`src/rtl/sp_ram_ctrl_pkg.sv`:
```
// Shared defaults, request opcode encoding and sizing helper for the sp_ram controller.
package sp_ram_ctrl_pkg;

  localparam int DEF_DATA_WIDTH = 32;
  localparam int DEF_ADDR_WIDTH = 10;
  localparam int DEF_RSP_DEPTH  = 4;

  typedef enum logic {
    OP_READ  = 1'b0,
    OP_WRITE = 1'b1
  } req_op_e;

  // Number of bits needed to index 'value' entries (ceiling log2).
  function automatic int clog2(input int value);
    int res;
    res = 0;
    while ((32'd1 << res) < 32'(value)) res++;
    return res;
  endfunction

endpackage

```
`src/rtl/sp_ram_ctrl_fifo.sv`:
```
// One-clock FIFO for the read-response queue; head entry is presented combinationally.
module sync_fifo
  import sp_ram_ctrl_pkg::*;
#(
  parameter int DATA_WIDTH = DEF_DATA_WIDTH,
  parameter int DEPTH      = DEF_RSP_DEPTH,
  localparam int PTR_W     = clog2(DEPTH),
  localparam int CNT_W     = clog2(DEPTH) + 1
) (
  input  logic                  clk,
  input  logic                  rst_n,
  input  logic                  push,
  input  logic [DATA_WIDTH-1:0] push_data,
  input  logic                  pop,
  output logic [DATA_WIDTH-1:0] pop_data,
  output logic [CNT_W-1:0]      count,
  output logic                  empty,
  output logic                  full
);

  logic [DATA_WIDTH-1:0] mem_r [DEPTH];
  logic [PTR_W-1:0]      wr_ptr_r;
  logic [PTR_W-1:0]      rd_ptr_r;
  logic [CNT_W-1:0]      count_r;
  logic                  push_en_s;
  logic                  pop_en_s;

  // Status flags and qualified push/pop strobes.
  always_comb begin
    empty     = (count_r == '0);
    full      = (count_r == CNT_W'(DEPTH));
    push_en_s = push & ~full;
    pop_en_s  = pop & ~empty;
    count     = count_r;
    pop_data  = mem_r[rd_ptr_r];
  end

  // Storage, pointers and occupancy; storage is cleared so the head reads 0 after reset.
  always_ff @(posedge clk or negedge rst_n) begin
    if (!rst_n) begin
      for (int i = 0; i < DEPTH; i++) mem_r[i] <= '0;
      wr_ptr_r <= '0;
      rd_ptr_r <= '0;
      count_r  <= '0;
    end else begin
      if (push_en_s) begin
        mem_r[wr_ptr_r] <= push_data;
        wr_ptr_r        <= wr_ptr_r + PTR_W'(1'b1);
      end
      if (pop_en_s) begin
        rd_ptr_r <= rd_ptr_r + PTR_W'(1'b1);
      end
      case ({push_en_s, pop_en_s})
        2'b10:   count_r <= count_r + CNT_W'(1'b1);
        2'b01:   count_r <= count_r - CNT_W'(1'b1);
        default: count_r <= count_r;
      endcase
    end
  end

endmodule

```
`src/rtl/sp_ram_ctrl.sv`:
```
// Single-port RAM initiator: request stream to RAM strobes, in-order read responses
// through a credit-limited response FIFO.
module sp_ram_ctrl
  import sp_ram_ctrl_pkg::*;
#(
  parameter int DATA_WIDTH = DEF_DATA_WIDTH,
  parameter int ADDR_WIDTH = DEF_ADDR_WIDTH,
  parameter int RSP_DEPTH  = DEF_RSP_DEPTH
) (
  input  logic                  clk,
  input  logic                  rst_n,
  input  logic                  req_valid,
  output logic                  req_ready,
  input  logic                  req_write,
  input  logic [ADDR_WIDTH-1:0] req_addr,
  input  logic [DATA_WIDTH-1:0] req_wdata,
  output logic                  rsp_valid,
  input  logic                  rsp_ready,
  output logic [DATA_WIDTH-1:0] rsp_rdata,
  output logic                  ram_rd_ena,
  output logic                  ram_wr_ena,
  output logic [ADDR_WIDTH-1:0] ram_address,
  output logic [DATA_WIDTH-1:0] ram_wr_data,
  input  logic [DATA_WIDTH-1:0] ram_rd_data,
  output logic                  busy
);

  localparam int CNT_W = clog2(RSP_DEPTH) + 1;

  logic             rd_pend_r;
  logic [CNT_W-1:0] fifo_count_s;
  logic [CNT_W:0]   credit_s;
  logic             fifo_empty_s;
  logic             fifo_full_s;
  logic             acc_s;
  logic             push_s;
  logic             pop_s;
  req_op_e          op_s;

  // Credit check, accept qualification and RAM strobe generation.
  always_comb begin
    credit_s    = {1'b0, fifo_count_s} + {{CNT_W{1'b0}}, rd_pend_r};
    req_ready   = (credit_s < (CNT_W + 1)'(RSP_DEPTH));
    op_s        = req_op_e'(req_write);
    // Strobes are held low while reset is asserted even though req_ready is high.
    acc_s       = req_valid & req_ready & rst_n;
    ram_wr_ena  = 1'b0;
    ram_rd_ena  = 1'b0;
    case (op_s)
      OP_WRITE: ram_wr_ena = acc_s;
      OP_READ:  ram_rd_ena = acc_s;
      default: begin
        ram_wr_ena = 1'b0;
        ram_rd_ena = 1'b0;
      end
    endcase
    ram_address = req_addr;
    ram_wr_data = req_wdata;
    push_s      = rd_pend_r & ~fifo_full_s;
    rsp_valid   = ~fifo_empty_s;
    pop_s       = rsp_ready & rsp_valid;
    busy        = rd_pend_r | ~fifo_empty_s;
  end

  // One-cycle read-in-flight flag: RAM data lands the cycle after a read accept.
  always_ff @(posedge clk or negedge rst_n) begin
    if (!rst_n) begin
      rd_pend_r <= 1'b0;
    end else begin
      rd_pend_r <= ram_rd_ena;
    end
  end

  sync_fifo #(
    .DATA_WIDTH(DATA_WIDTH),
    .DEPTH     (RSP_DEPTH)
  ) u_rsp_fifo (
    .clk      (clk),
    .rst_n    (rst_n),
    .push     (push_s),
    .push_data(ram_rd_data),
    .pop      (pop_s),
    .pop_data (rsp_rdata),
    .count    (fifo_count_s),
    .empty    (fifo_empty_s),
    .full     (fifo_full_s)
  );

endmodule

```
`config.mk`:
```
export PLATFORM = ihp-sg13g2
export DESIGN_NAME = sp_ram_ctrl
export DESIGN_NICKNAME = d
export VERILOG_FILES = /design/src/rtl/sp_ram_ctrl_pkg.sv /design/src/rtl/sp_ram_ctrl_fifo.sv /design/src/rtl/sp_ram_ctrl.sv
export SDC_FILE = /design/constraint.sdc
export NUM_CORES = 1
export LEC_CHECK = 0
export BUFFER_PORTS_ARGS = -buffer_cell sg13g2_buf_2
export CAP_MARGIN = 25
export CORE_MARGIN = 20
export CORE_UTILIZATION = 49
export CTS_CLUSTER_DIAMETER = 200
export CTS_CLUSTER_SIZE = 4
export DETAILED_ROUTE_END_ITERATION = 8
export PLACE_DENSITY = 0.78
export SYNTH_ARGS = -nofsm -noshare
export SYNTH_HDL_FRONTEND = slang
export SYNTH_SLANG_ARGS = --single-unit
```
`constraint.sdc`:
```
create_clock -name clk -period 1.2 [get_ports clk]
set_input_delay 0.36 -clock clk [delete_from_list [all_inputs] [get_ports clk]]
set_output_delay 0.36 -clock clk [all_outputs]
set_load 0.01 [all_outputs]
```
After elaboration in Yosys (flattened, before gate mapping) --
Index checks and enable logic that the tools add are counted.
Storage, ports and cells: register bits after elaboration 136, input bits 79, output and inout port bits 79, word-level logic and storage cells 43
Cells by class: add/subtract/negate cells 5, order comparisons 4, eq/ne operators 3, mux-type cells 9, bitwise logic cells 11, reduce and logical (&&, ||, !) cells 3
Operators with widths (number):
- bitwise mux 128 bit | 1
- two-way mux 32 bit | 3
- binary-select mux 32 bit (select 2 bit) | 1
- demux 32 bit (select 2 bit) | 1
- AND 1 bit | 6
- greater-or-equal comparator 3 bit, second input constant | 2
- NOT 2 -> 3 bit | 2
- case mux 3 bit (2 select lines) | 1
- adder 2 x 1 -> 2 bit, second input constant | 2
- adder 3 x 1 -> 4 bit | 1
- < comparator 4 x 3 -> 1 bit, second input constant | 1
- adder 3 x 1 -> 3 bit, second input constant | 1
- == test 3 bit, second input constant | 1
- logical NOT 3 bit | 1
- < comparator 3 x 1 -> 1 bit, second input constant | 1
- subtractor 3 x 1 -> 3 bit, second input constant | 1
- == test 2 x 1 -> 1 bit, second input constant | 1
- == test 2 bit, second input constant | 1
- two-way mux 1 bit | 2
- NOT 1 bit | 2
- nonzero test 2 bit | 1
- logical AND 1 bit | 1
- OR 1 bit | 1

Logic depth before layout (Yosys ltp) --
Gate-level depths: netlist (run 1).
depth after elaboration 6, gate-level depth with buffers 7, depth with buffers taken out 4

By module --
A second synthesis (run 1) with hierarchy kept.
Unflattened totals: cell total of the unflattened synthesis 415, area, all modules 11456.1 sq um
By module, submodules not included:
- sync_fifo | times used 1, cells each 362, area each 11015.2 sq um, sequential area each 6613.5 sq um
- sp_ram_ctrl | times used 1, cells each 53, area each 440.9 sq um, sequential area each 49.0 sq um

Least setup slack after synthesis (run 1) --
Ideal clock, no wire load.
path kind register to output, start register u_rsp_fifo.rd_ptr_r[0], end output port rsp_rdata[0], arrival time 0.821 ns, slack 0.019 ns, stages on the path, launching flop included 4, path buffers 2, cells stage by stage dfrbpq_1 -> buf_2 -> buf_2 -> mux4_1
On the way: word-level cells in the longest chain between the ends 4
Ends and longest elaborated chain:
- start, declared | RTL line sp_ram_ctrl_fifo.sv:23 | logic [PTR_W-1:0] rd_ptr_r;
- start signal, assigned | RTL line sp_ram_ctrl_fifo.sv:51 | rd_ptr_r <= rd_ptr_r + PTR_W'(1'b1);
- NOT 2 -> 3 bit (not written as such) | RTL line sp_ram_ctrl_fifo.sv:35 | pop_data = mem_r[rd_ptr_r];
- binary-select mux 32 bit (select 2 bit) | RTL line sp_ram_ctrl_fifo.sv:35
- two-way mux 32 bit (not written as such) (2 in series) | RTL line sp_ram_ctrl_fifo.sv:35
- end, declared | RTL line sp_ram_ctrl.sv:19 | output logic [DATA_WIDTH-1:0] rsp_rdata,
No other way between the ends. The select of a mux whose other input is x is not followed.

Final worst setup path (run 1) --
start register u_rsp_fifo.rd_ptr_r[0], end output port rsp_rdata[19]
The elaborated chain is that of the path after synthesis.

==> impl_summary.md, run 1 <==
Status
The flow ran to the end, but the final reports show violations. The checks that failed: fanout limit, setup timing.

Worst setup path
On the worst path, the slowest cell contributes a delay of 0.22 ns. The number of cells on the worst reg-to-reg path is 7. The worst setup path is captured at an output pin. The reg2reg setup slack is ~0.04 ns. The startpoint-to-endpoint class of the critical path is reg -> out. The number of buffers and inverters on the critical path is 3. STA puts the critical path data required time at between 0.8 and 0.9 ns.

The cell family with the largest share of critical-path delay is buffers and inverters. Tracing the worst setup path back leads to its startpoint at u_rsp_fifo.rd_ptr_r[0]$_DFFE_PN0P_. The data arrival time of the critical path is roughly 1.1 ns.

The most repeated library cell on the critical path is sg13g2_buf_2. STA classifies the critical path startpoint as a flop. The launching point of the worst reg2reg path is u_rsp_fifo.count[1]$_DFFE_PN0P_. Traced cell by cell, the critical path runs through buf_2, buf_16, mux4_1, buf_2. The maximum fanout along the worst path is 7.

The endpoint of the most critical register-to-register path is u_rsp_fifo.mem_r[46]$_DFFE_PN0P_. The slowest stage of the critical path is the sg13g2_dfrbpq_2 cell.

Run
The number of violations of the max-capacitance limit is 0.

Min path
The class of the most critical hold timing path is in -> reg. The hold-critical path endpoint is rd_pend_r$_DFF_PN0_. In this run the most critical hold path is launched from req_write. Along the worst hold path, the cell count comes to 3.

Placed design
In this run the tool buffered the top-level ports with 73 buffer cells. Detailed placement finished with a half-perimeter wire length of 14490 um. The placer congestion estimate is between 0.5 and 0.6.

Layout
After the last flow step, the layout net total stands at 635. The share of layout cells above drive strength 1 is 34.88%. The library cell used most frequently in the layout, excluding fill and tap cells, is sg13g2_dfrbpq_1. The number of antenna cells inserted is 0. In the layout the commonest cells are sg13g2_dfrbpq_1 (131), sg13g2_mux2_1 (127), sg13g2_buf_2 (91). The post-synthesis to final-layout area growth is 21.44%.

Timing
Setup repair after global routing could not meet its margin everywhere. The slew at the pin closest to its max-slew limit is about 0.19 ns. The final count of hold timing violations is 0. After routing, the total negative slack on setup checks comes to -8.135 ns. The fmax is between 600 and 700 MHz. Hold is met by 0.1812 ns.

For the finished layout, the period the worst path requires is roughly 1.5 ns. The setup slack of the critical path after layout is -0.2567 ns. The max-fanout violation count was 1. The clock arrives with about 0.006 ns of skew.

The final critical-path share of the clock period is 121.4%. The max-slew violation count is 0. Setup violations remaining at the end of the flow were counted as 37. The worst slew margin relative to its limit is 92.49%.

Drt
After detailed routing, the total wire length is around 20000 um. The detailed-route via count is about 3800. The DRC violation count after routing is 0. The count of nets left with antenna violations once routing finished came out at 0. The number of optimization iterations in the first detailed-route pass is 4.

After detailed routing, the number of vias per cell comes to 6.710. In this run, the number of DRC markers left after iteration 0 of detailed routing was slightly above 80. After detailed routing, the average wire length per cell comes to 35.91 um.

GRT
The pin count of the biggest net entering global routing is 17. The global routing Metal3 resource utilization is 12.13%. Global routing finished with a remaining overflow of 0. The first global-routing pass estimated 30760 um of wire. The combined global-route utilization of all metal layers is between 7 and 8%. The number of antenna violations at the first check in global routing was 0.

The number of global-route vias before repair is between 4000 and 5000. The Metal4 capacity usage during global routing is less than 1%. The global-route layer with the greatest usage is Metal2.

The Metal2 track demand over resource is between 15 and 20%.

Die
The die area is between 0.03 and 0.04 mm^2. The die outline width is 194.8 um. For this configuration, the core starts out at a cell density of 50.26%. The core footprint is between 0.02 and 0.025 mm^2. The number of tap cells inserted is 0.

The count of boundary I/O pins is 158. The die is 194.8 um tall. Row generation in the floorplan step produced 40 rows.

Clock network
TritonCTS built the clock tree. TritonCTS created between 40 and 50 clock buffers. The root buffer cell is sg13g2_buf_8. In this run, post-CTS hold repair placed 0 buffers. The CTS H-tree depth is 5. Counting along the longest clock path gives a buffer depth of 3.

The worst-skew pair later-pin latency is 0.37 ns. Clock tree synthesis found a total of between 100 and 150 sinks. The clock-pin slew on the worst setup and hold paths is 0.03 ns.

Synth
For this run, the number of Yosys warnings is 1. The average footprint of a synthesized cell is approximately 29 um^2. Counting every net in the synthesized netlist gives around 490. The flip-flop and latch count after synthesis is between 100 and 150. The proportion of synthesized chip area in sequential cells is 56.73%. The number of distinct standard cells referenced by the synthesized netlist is 29. Synthesis produced around 400 cells. In this run the cell area of the synthesized design comes to 0.01174 mm^2.

Pwr
VDD sags by at most around 0.013 V. In this run the static leakage power is around 700 nW. In this run the power density over the cells is between 1000 and 1500 mW/mm^2.
-- cell families (layout without fill, tap and decap cells) --
family / count (synthesis) / in the layout / share of synthesized area [%]
AOI/OAI and AO/OA: 7 / 7 / 0.5871
xor gates and xnor gates: 4 / 4 / 0.4944
buffers and inverters: 73 / 223 / 9.347
DFF: 136 / 136 / 56.73
muxes: 161 / 161 / 30.34
and+or+nand+nor: 31 / 31 / 2.503
-- registers in the layout, indices dropped and copies added, names as in the netlist --
name	cells
u_rsp_fifo.count	3
u_rsp_fifo.wr_ptr_r	2
u_rsp_fifo.mem_r	128
rd_pend_r	1
u_rsp_fifo.rd_ptr_r	2
-- metrics by stage --
stage,std cells,setup slack [ns],utilization [%],area (um^2),power (mW)
floorplan,412,0.01856,-,11740,13.00
global placement,483,0.04554,51.87,12120,14.65
detailed placement,483,0.03825,51.87,12120,14.81
CTS,550,-0.2814,59.60,13930,20.66
global route,562,-0.3176,61.03,14260,21.48
finish,562,-0.2567,61.03,14260,20.67
-- report_power, final --
group	switching [mW]	internal [mW]	total (mW)
Clock	1.64	3.97	5.60
Combinational	1.76	3.45	5.21
Sequential	0.757	9.10	9.86
-- how the worst max path moves through the flow --
stage / to / cells after the start
2_1_floorplan: rsp_rdata[0] / 3
3_3_place_gp: rsp_rdata[9] / 3
3_5_place_dp: rsp_rdata[9] / 3
4_1_cts: rsp_rdata[24] / 4
5_1_grt: rsp_rdata[24] / 4
6_report: rsp_rdata[19] / 4
-- layout make-up --
cell class	count	area, um^2
Timing Repair Buffer	164	2039
Clock buffer	49	1504
Multi-Input combinational cell	203	3993
Inverter	2	10.89
Sequential cell	136	6672
Fill cell	1054	9106
Clock inverter	8	43.55
-- per-layer routing --
layer | part of all wire (%) | routed length (um) | up-vias
Metal1 | - | - | 1896
Metal2 | 51 | 10210 | 1815
Metal3 | 48 | 9670 | 60
Metal4 | 1.5 | 305 | 0
Metal5 | 0 | 0 | -
-- timing repair --
| item | CTS | global route |
|---|---|---|
| resized for setup | 24 | 29 |
| pin swaps | 4 | 4 |
| endpoints found under the setup margin | 37 | 144 |
| hold endpoints to repair | 0 | 0 |
| setup buffers | 10 | 13 |
-- worst min-delay path: cells and delay by family --
family | cells | cell delay [ns]
and+or+nand+nor | 1 | 0.03
buffers and inverters | 2 | 0.12
-- synthesized netlist by cell type --
cell type / n / area, um^2
sg13g2_dfrbpq_1: 136 / 6662
sg13g2_mux2_1: 127 / 2304
sg13g2_buf_1: 47 / 341.1
sg13g2_mux4_1: 32 / 1219
sg13g2_buf_16: 12 / 544.3
sg13g2_buf_8: 6 / 141.5
sg13g2_buf_2: 5 / 45.36
sg13g2_nand2_1: 5 / 36.29
sg13g2_nand2b_1: 5 / 45.36
sg13g2_nand3_1: 5 / 45.36
sg13g2_nor2_1: 4 / 29.03
sg13g2_a21oi_1: 3 / 27.22
sg13g2_o21ai_1: 3 / 27.22
sg13g2_xnor2_1: 3 / 43.55
sg13g2_inv_1: 2 / 10.89
sg13g2_mux2_2: 2 / 39.92
sg13g2_nand3b_1: 2 / 25.40
sg13g2_nor2b_1: 2 / 18.14
sg13g2_a21oi_2: 1 / 14.52
sg13g2_and2_2: 1 / 10.89
sg13g2_and4_1: 1 / 14.52
sg13g2_and4_2: 1 / 16.33
sg13g2_buf_4: 1 / 14.52
sg13g2_nand2_2: 1 / 10.89
sg13g2_nor2_2: 1 / 10.89
sg13g2_nor2b_2: 1 / 12.70
sg13g2_nor3_1: 1 / 9.072
sg13g2_or2_1: 1 / 9.072
sg13g2_xor2_1: 1 / 14.52
(Power assumes the default switching activity.)
==> inputs of run 2 (changes only) <==
--- a/config.mk
+++ b/config.mk
@@ -7,12 +7,15 @@
 export LEC_CHECK = 0
 export BUFFER_PORTS_ARGS = -buffer_cell sg13g2_buf_2
 export CAP_MARGIN = 25
+export CELL_PAD_IN_SITES_DETAIL_PLACEMENT = 0
+export CELL_PAD_IN_SITES_GLOBAL_PLACEMENT = 1
+export CORE_ASPECT_RATIO = 1.4
 export CORE_MARGIN = 20
-export CORE_UTILIZATION = 49
+export CORE_UTILIZATION = 42
 export CTS_CLUSTER_DIAMETER = 200
 export CTS_CLUSTER_SIZE = 4
 export DETAILED_ROUTE_END_ITERATION = 8
-export PLACE_DENSITY = 0.78
+export PLACE_DENSITY_LB_ADDON = 0.1
 export SYNTH_ARGS = -nofsm -noshare
 export SYNTH_HDL_FRONTEND = slang
 export SYNTH_SLANG_ARGS = --single-unit
==> run 2 against run 1 <==
Compared with the run above: the flow still finishes with violations (fanout limit, setup timing); first-iteration DRC count grew 41%; clock skew grew 0.0016 ns; sequential share of layout area grew 0.75 points; cell count shrank 2.8%; via count shrank 6.2%; critical path type unchanged; critical endpoint is now rsp_rdata[26].
==> impl_summary.md, run 2 (same netlist as run 1, synthesis figures left out) <==
Min path
The hold-critical path endpoint is rd_pend_r$_DFF_PN0_ (unchanged). The class of the most critical hold timing path is in -> reg (unchanged). The cell depth of the worst min-delay path came to 2 (was 3). The hold path startpoint is req_write (unchanged).

Placed design
The placed wire-length estimate is 13840 um (was 14490 um). The placer congestion estimate is 0.5135 (was 0.5338). The quantity of I/O buffers inserted on ports came to 73 (unchanged). The pre-CTS setup slack is 0.05783 ns (was 0.03825 ns).

Timing
The final setup violation count was 36 (was 37). The setup slack of the critical path after layout is -0.2482 ns (was -0.2567 ns). The max-slew violation count was 0 (unchanged). The final worst clock skew is 0.007600 ns (was 0.005999 ns).

The post-layout minimum cycle time is 1.448 ns (was 1.457 ns). The fmax is 690.5 MHz (was 686.5 MHz). The final count of hold timing violations is 0 (unchanged). The final critical-path share of the clock period came to 120.7% (was 121.4%). The worst hold slack after final layout is 0.1281 ns (was 0.1812 ns). The slew at the pin closest to its max-slew limit was 0.2182 ns (was 0.1882 ns). Unrepaired setup endpoints after global routing: yes (unchanged). The worst slew margin relative to its limit was 91.30% (was 92.49%).

The max-fanout violation count is 1 (unchanged).

Clock network
The CTS H-tree depth was 5 (unchanged). The count of clock tree sinks came to 136 (unchanged). The worst-skew pair later-pin latency was 0.37 ns (about the same). The clock-pin slew on the worst setup and hold paths is 0.03 ns (about the same). The total clock buffers created by CTS is 49 (unchanged).

The number of hold-repair buffers added at the cts stage came to 0 (unchanged). The clock tree from TritonCTS is done (unchanged). The root buffer cell is sg13g2_buf_8 (unchanged). The maximum buffer depth of the clock tree is 3 (unchanged).

Worst setup path
The startpoint-to-endpoint class of the critical path is reg -> out (unchanged). The endpoint of the most critical register-to-register path is u_rsp_fifo.mem_r[75]$_DFFE_PN0P_ (was u_rsp_fifo.mem_r[46]$_DFFE_PN0P_). The reg2reg setup slack was 0.08 ns (was 0.04 ns).

The category of the worst setup path launch point is a flop (unchanged). The data arrival time of the critical path is 1.09 ns (was 1.10 ns). The maximum fanout along the worst path was 6 (was 7). The depth of the most critical reg-to-reg path is 7 (unchanged). The kind of end point of the critical path is an output pin (unchanged). The data required time at the worst endpoint is 0.84 ns (about the same). The launching point of the worst reg2reg path is u_rsp_fifo.count[1]$_DFFE_PN0P_ (unchanged).

Drt
The final wirelength came to 19390 um (was 20180 um). The via density per instance is 6.480 (was 6.710). The initial DRC count is 116 (was 82).

The routed length per instance is 35.51 um (was 35.91 um). The detailed-route via count is 3538 (was 3771). The residual antenna-violating net count after detailed routing is 0 (unchanged). The length of routed wiring on Metal2 is 10340 um (was 10210 um). The number of optimization iterations in the first detailed-route pass is 4 (unchanged). The length of routed Metal4 wiring is 149 um (was 305 um). The Metal3 wire length came to 8898 um (was 9670 um).

The DRC violation count after routing is 0 (unchanged).

Layout
The flip-flop count of the largest register after layout is 128 (unchanged). Most frequent cells in the layout: sg13g2_dfrbpq_1 (133), sg13g2_mux2_1 (127), sg13g2_buf_2 (97) (was sg13g2_dfrbpq_1 (131), sg13g2_mux2_1 (127), sg13g2_buf_2 (91)). The number of antenna cells inserted is 0 (unchanged).

The share of layout cells above drive strength 1 is 34.62% (was 34.88%). The post-synthesis to final-layout area growth is 19.45% (was 21.44%). The most common library cell in the layout ignoring fill and taps is sg13g2_dfrbpq_1 (unchanged). The register containing the most flip-flops in the final layout is u_rsp_fifo.mem_r (unchanged). The post-layout net count is 619 (was 635). The count of fill cells added during filler insertion is 1419 (was 1054).

Die
The number of tap cells inserted is 0 (unchanged). The die outline width is 181.3 um (was 194.8 um). The count of boundary I/O pins came to 158 (unchanged).

The die area was 0.04313 mm^2 (was 0.03795 mm^2). The initial standard-cell utilization of the core is 43.17% (was 50.26%). The number of rows created at floorplan is 51 (was 40). The height of the die came to 237.9 um (was 194.8 um). The core footprint is 0.02721 mm^2 (was 0.02337 mm^2).

Run
The number of violations of the max-capacitance limit was 0 (unchanged).

Status
Violations in the final reports: fanout limit, setup timing (unchanged). Status: finished with violations (unchanged).

Pwr
The total power divided by cell area is 1465 mW/mm^2 (was 1449 mW/mm^2). The peak ir drop on the vdd network was 0.01133 V (was 0.01253 V). The final total power is 20.56 mW (was 20.67 mW).

The leakage power summed over all cells is 957.5 nW (was 716.8 nW).

GRT
The first-pass GRT wire length is 29920 um (was 30760 um). The number of global-route vias before repair is 4143 (was 4264). The combined global-route utilization of all metal layers is 6.151% (was 7.117%).

The number of antenna violations at the first check in global routing is 0 (unchanged). The total congestion overflow is 0 (unchanged). The pin count of the biggest net entering global routing was 17 (unchanged).
## run 2: area by class of cell
class | count | area, um^2 | area share, %
clock buffer | 49 | 1504 | 10.72
clock inverter | 8 | 43.55 | 0.3104
inverter | 2 | 10.89 | 0.07760
multi-input combinational | 203 | 3988 | 28.43
sequential | 136 | 6668 | 47.53
timing repair buffer | 148 | 1814 | 12.93
## run 2: power by group
| part | internal, mW | switching, mW |
|---|---|---|
| Combinational | 3.47 | 1.71 |
| Clock | 3.96 | 1.60 |
| Sequential | 9.10 | 0.721 |
| Total | 16.5 | 4.02 |
## run 2: worst max-delay path by stage
| stage | depth (start not counted) | end | from |
|---|---|---|---|
| 4_1_cts | 4 | rsp_rdata[3] | u_rsp_fifo.rd_ptr_r[0]$_DFFE_PN0P_ |
| 6_report | 4 | rsp_rdata[26] | u_rsp_fifo.rd_ptr_r[0]$_DFFE_PN0P_ |
| 2_1_floorplan | 3 | rsp_rdata[0] | u_rsp_fifo.rd_ptr_r[0]$_DFFE_PN0P_ |
| 5_1_grt | 4 | rsp_rdata[26] | u_rsp_fifo.rd_ptr_r[0]$_DFFE_PN0P_ |
| 3_3_place_gp | 4 | rsp_rdata[26] | u_rsp_fifo.rd_ptr_r[0]$_DFFE_PN0P_ |
| 3_5_place_dp | 4 | u_rsp_fifo.mem_r[85]$_DFFE_PN0P_ | rst_n |
## run 2: per-stage QoR
stage	setup TNS, ns	util (%)	std cells	instance area [um^2]
after floorplan	0	-	412	11740
after global placement	0	45.06	478	12260
after detailed placement	0	45.06	478	12260
after CTS	-8.889	51.35	541	13970
after global routing	-10.09	51.57	546	14030
final	-7.636	51.57	546	14030
## run 2: worst max-delay path, stage by stage, from the launching register on
cell             delay (ns)
sg13g2_dfrbpq_2        0.21
sg13g2_buf_8           0.11
sg13g2_buf_16          0.09
sg13g2_mux4_1          0.22
sg13g2_buf_2           0.09
## run 2: timing repair
item,CTS,global route
hold endpoints to repair,0,0
setup endpoints to repair,37,38
setup buffers,6,5
gates resized for setup,10,4
pin swaps,1,2
## run 2: layer usage
layer	global-route usage, %	share of wire (%)	vias up
Metal3	10.15	46	45
Metal5	0	0	-
Metal4	0.2358	0.77	0
Metal2	14.73	53	1630
Metal1	-	-	1863
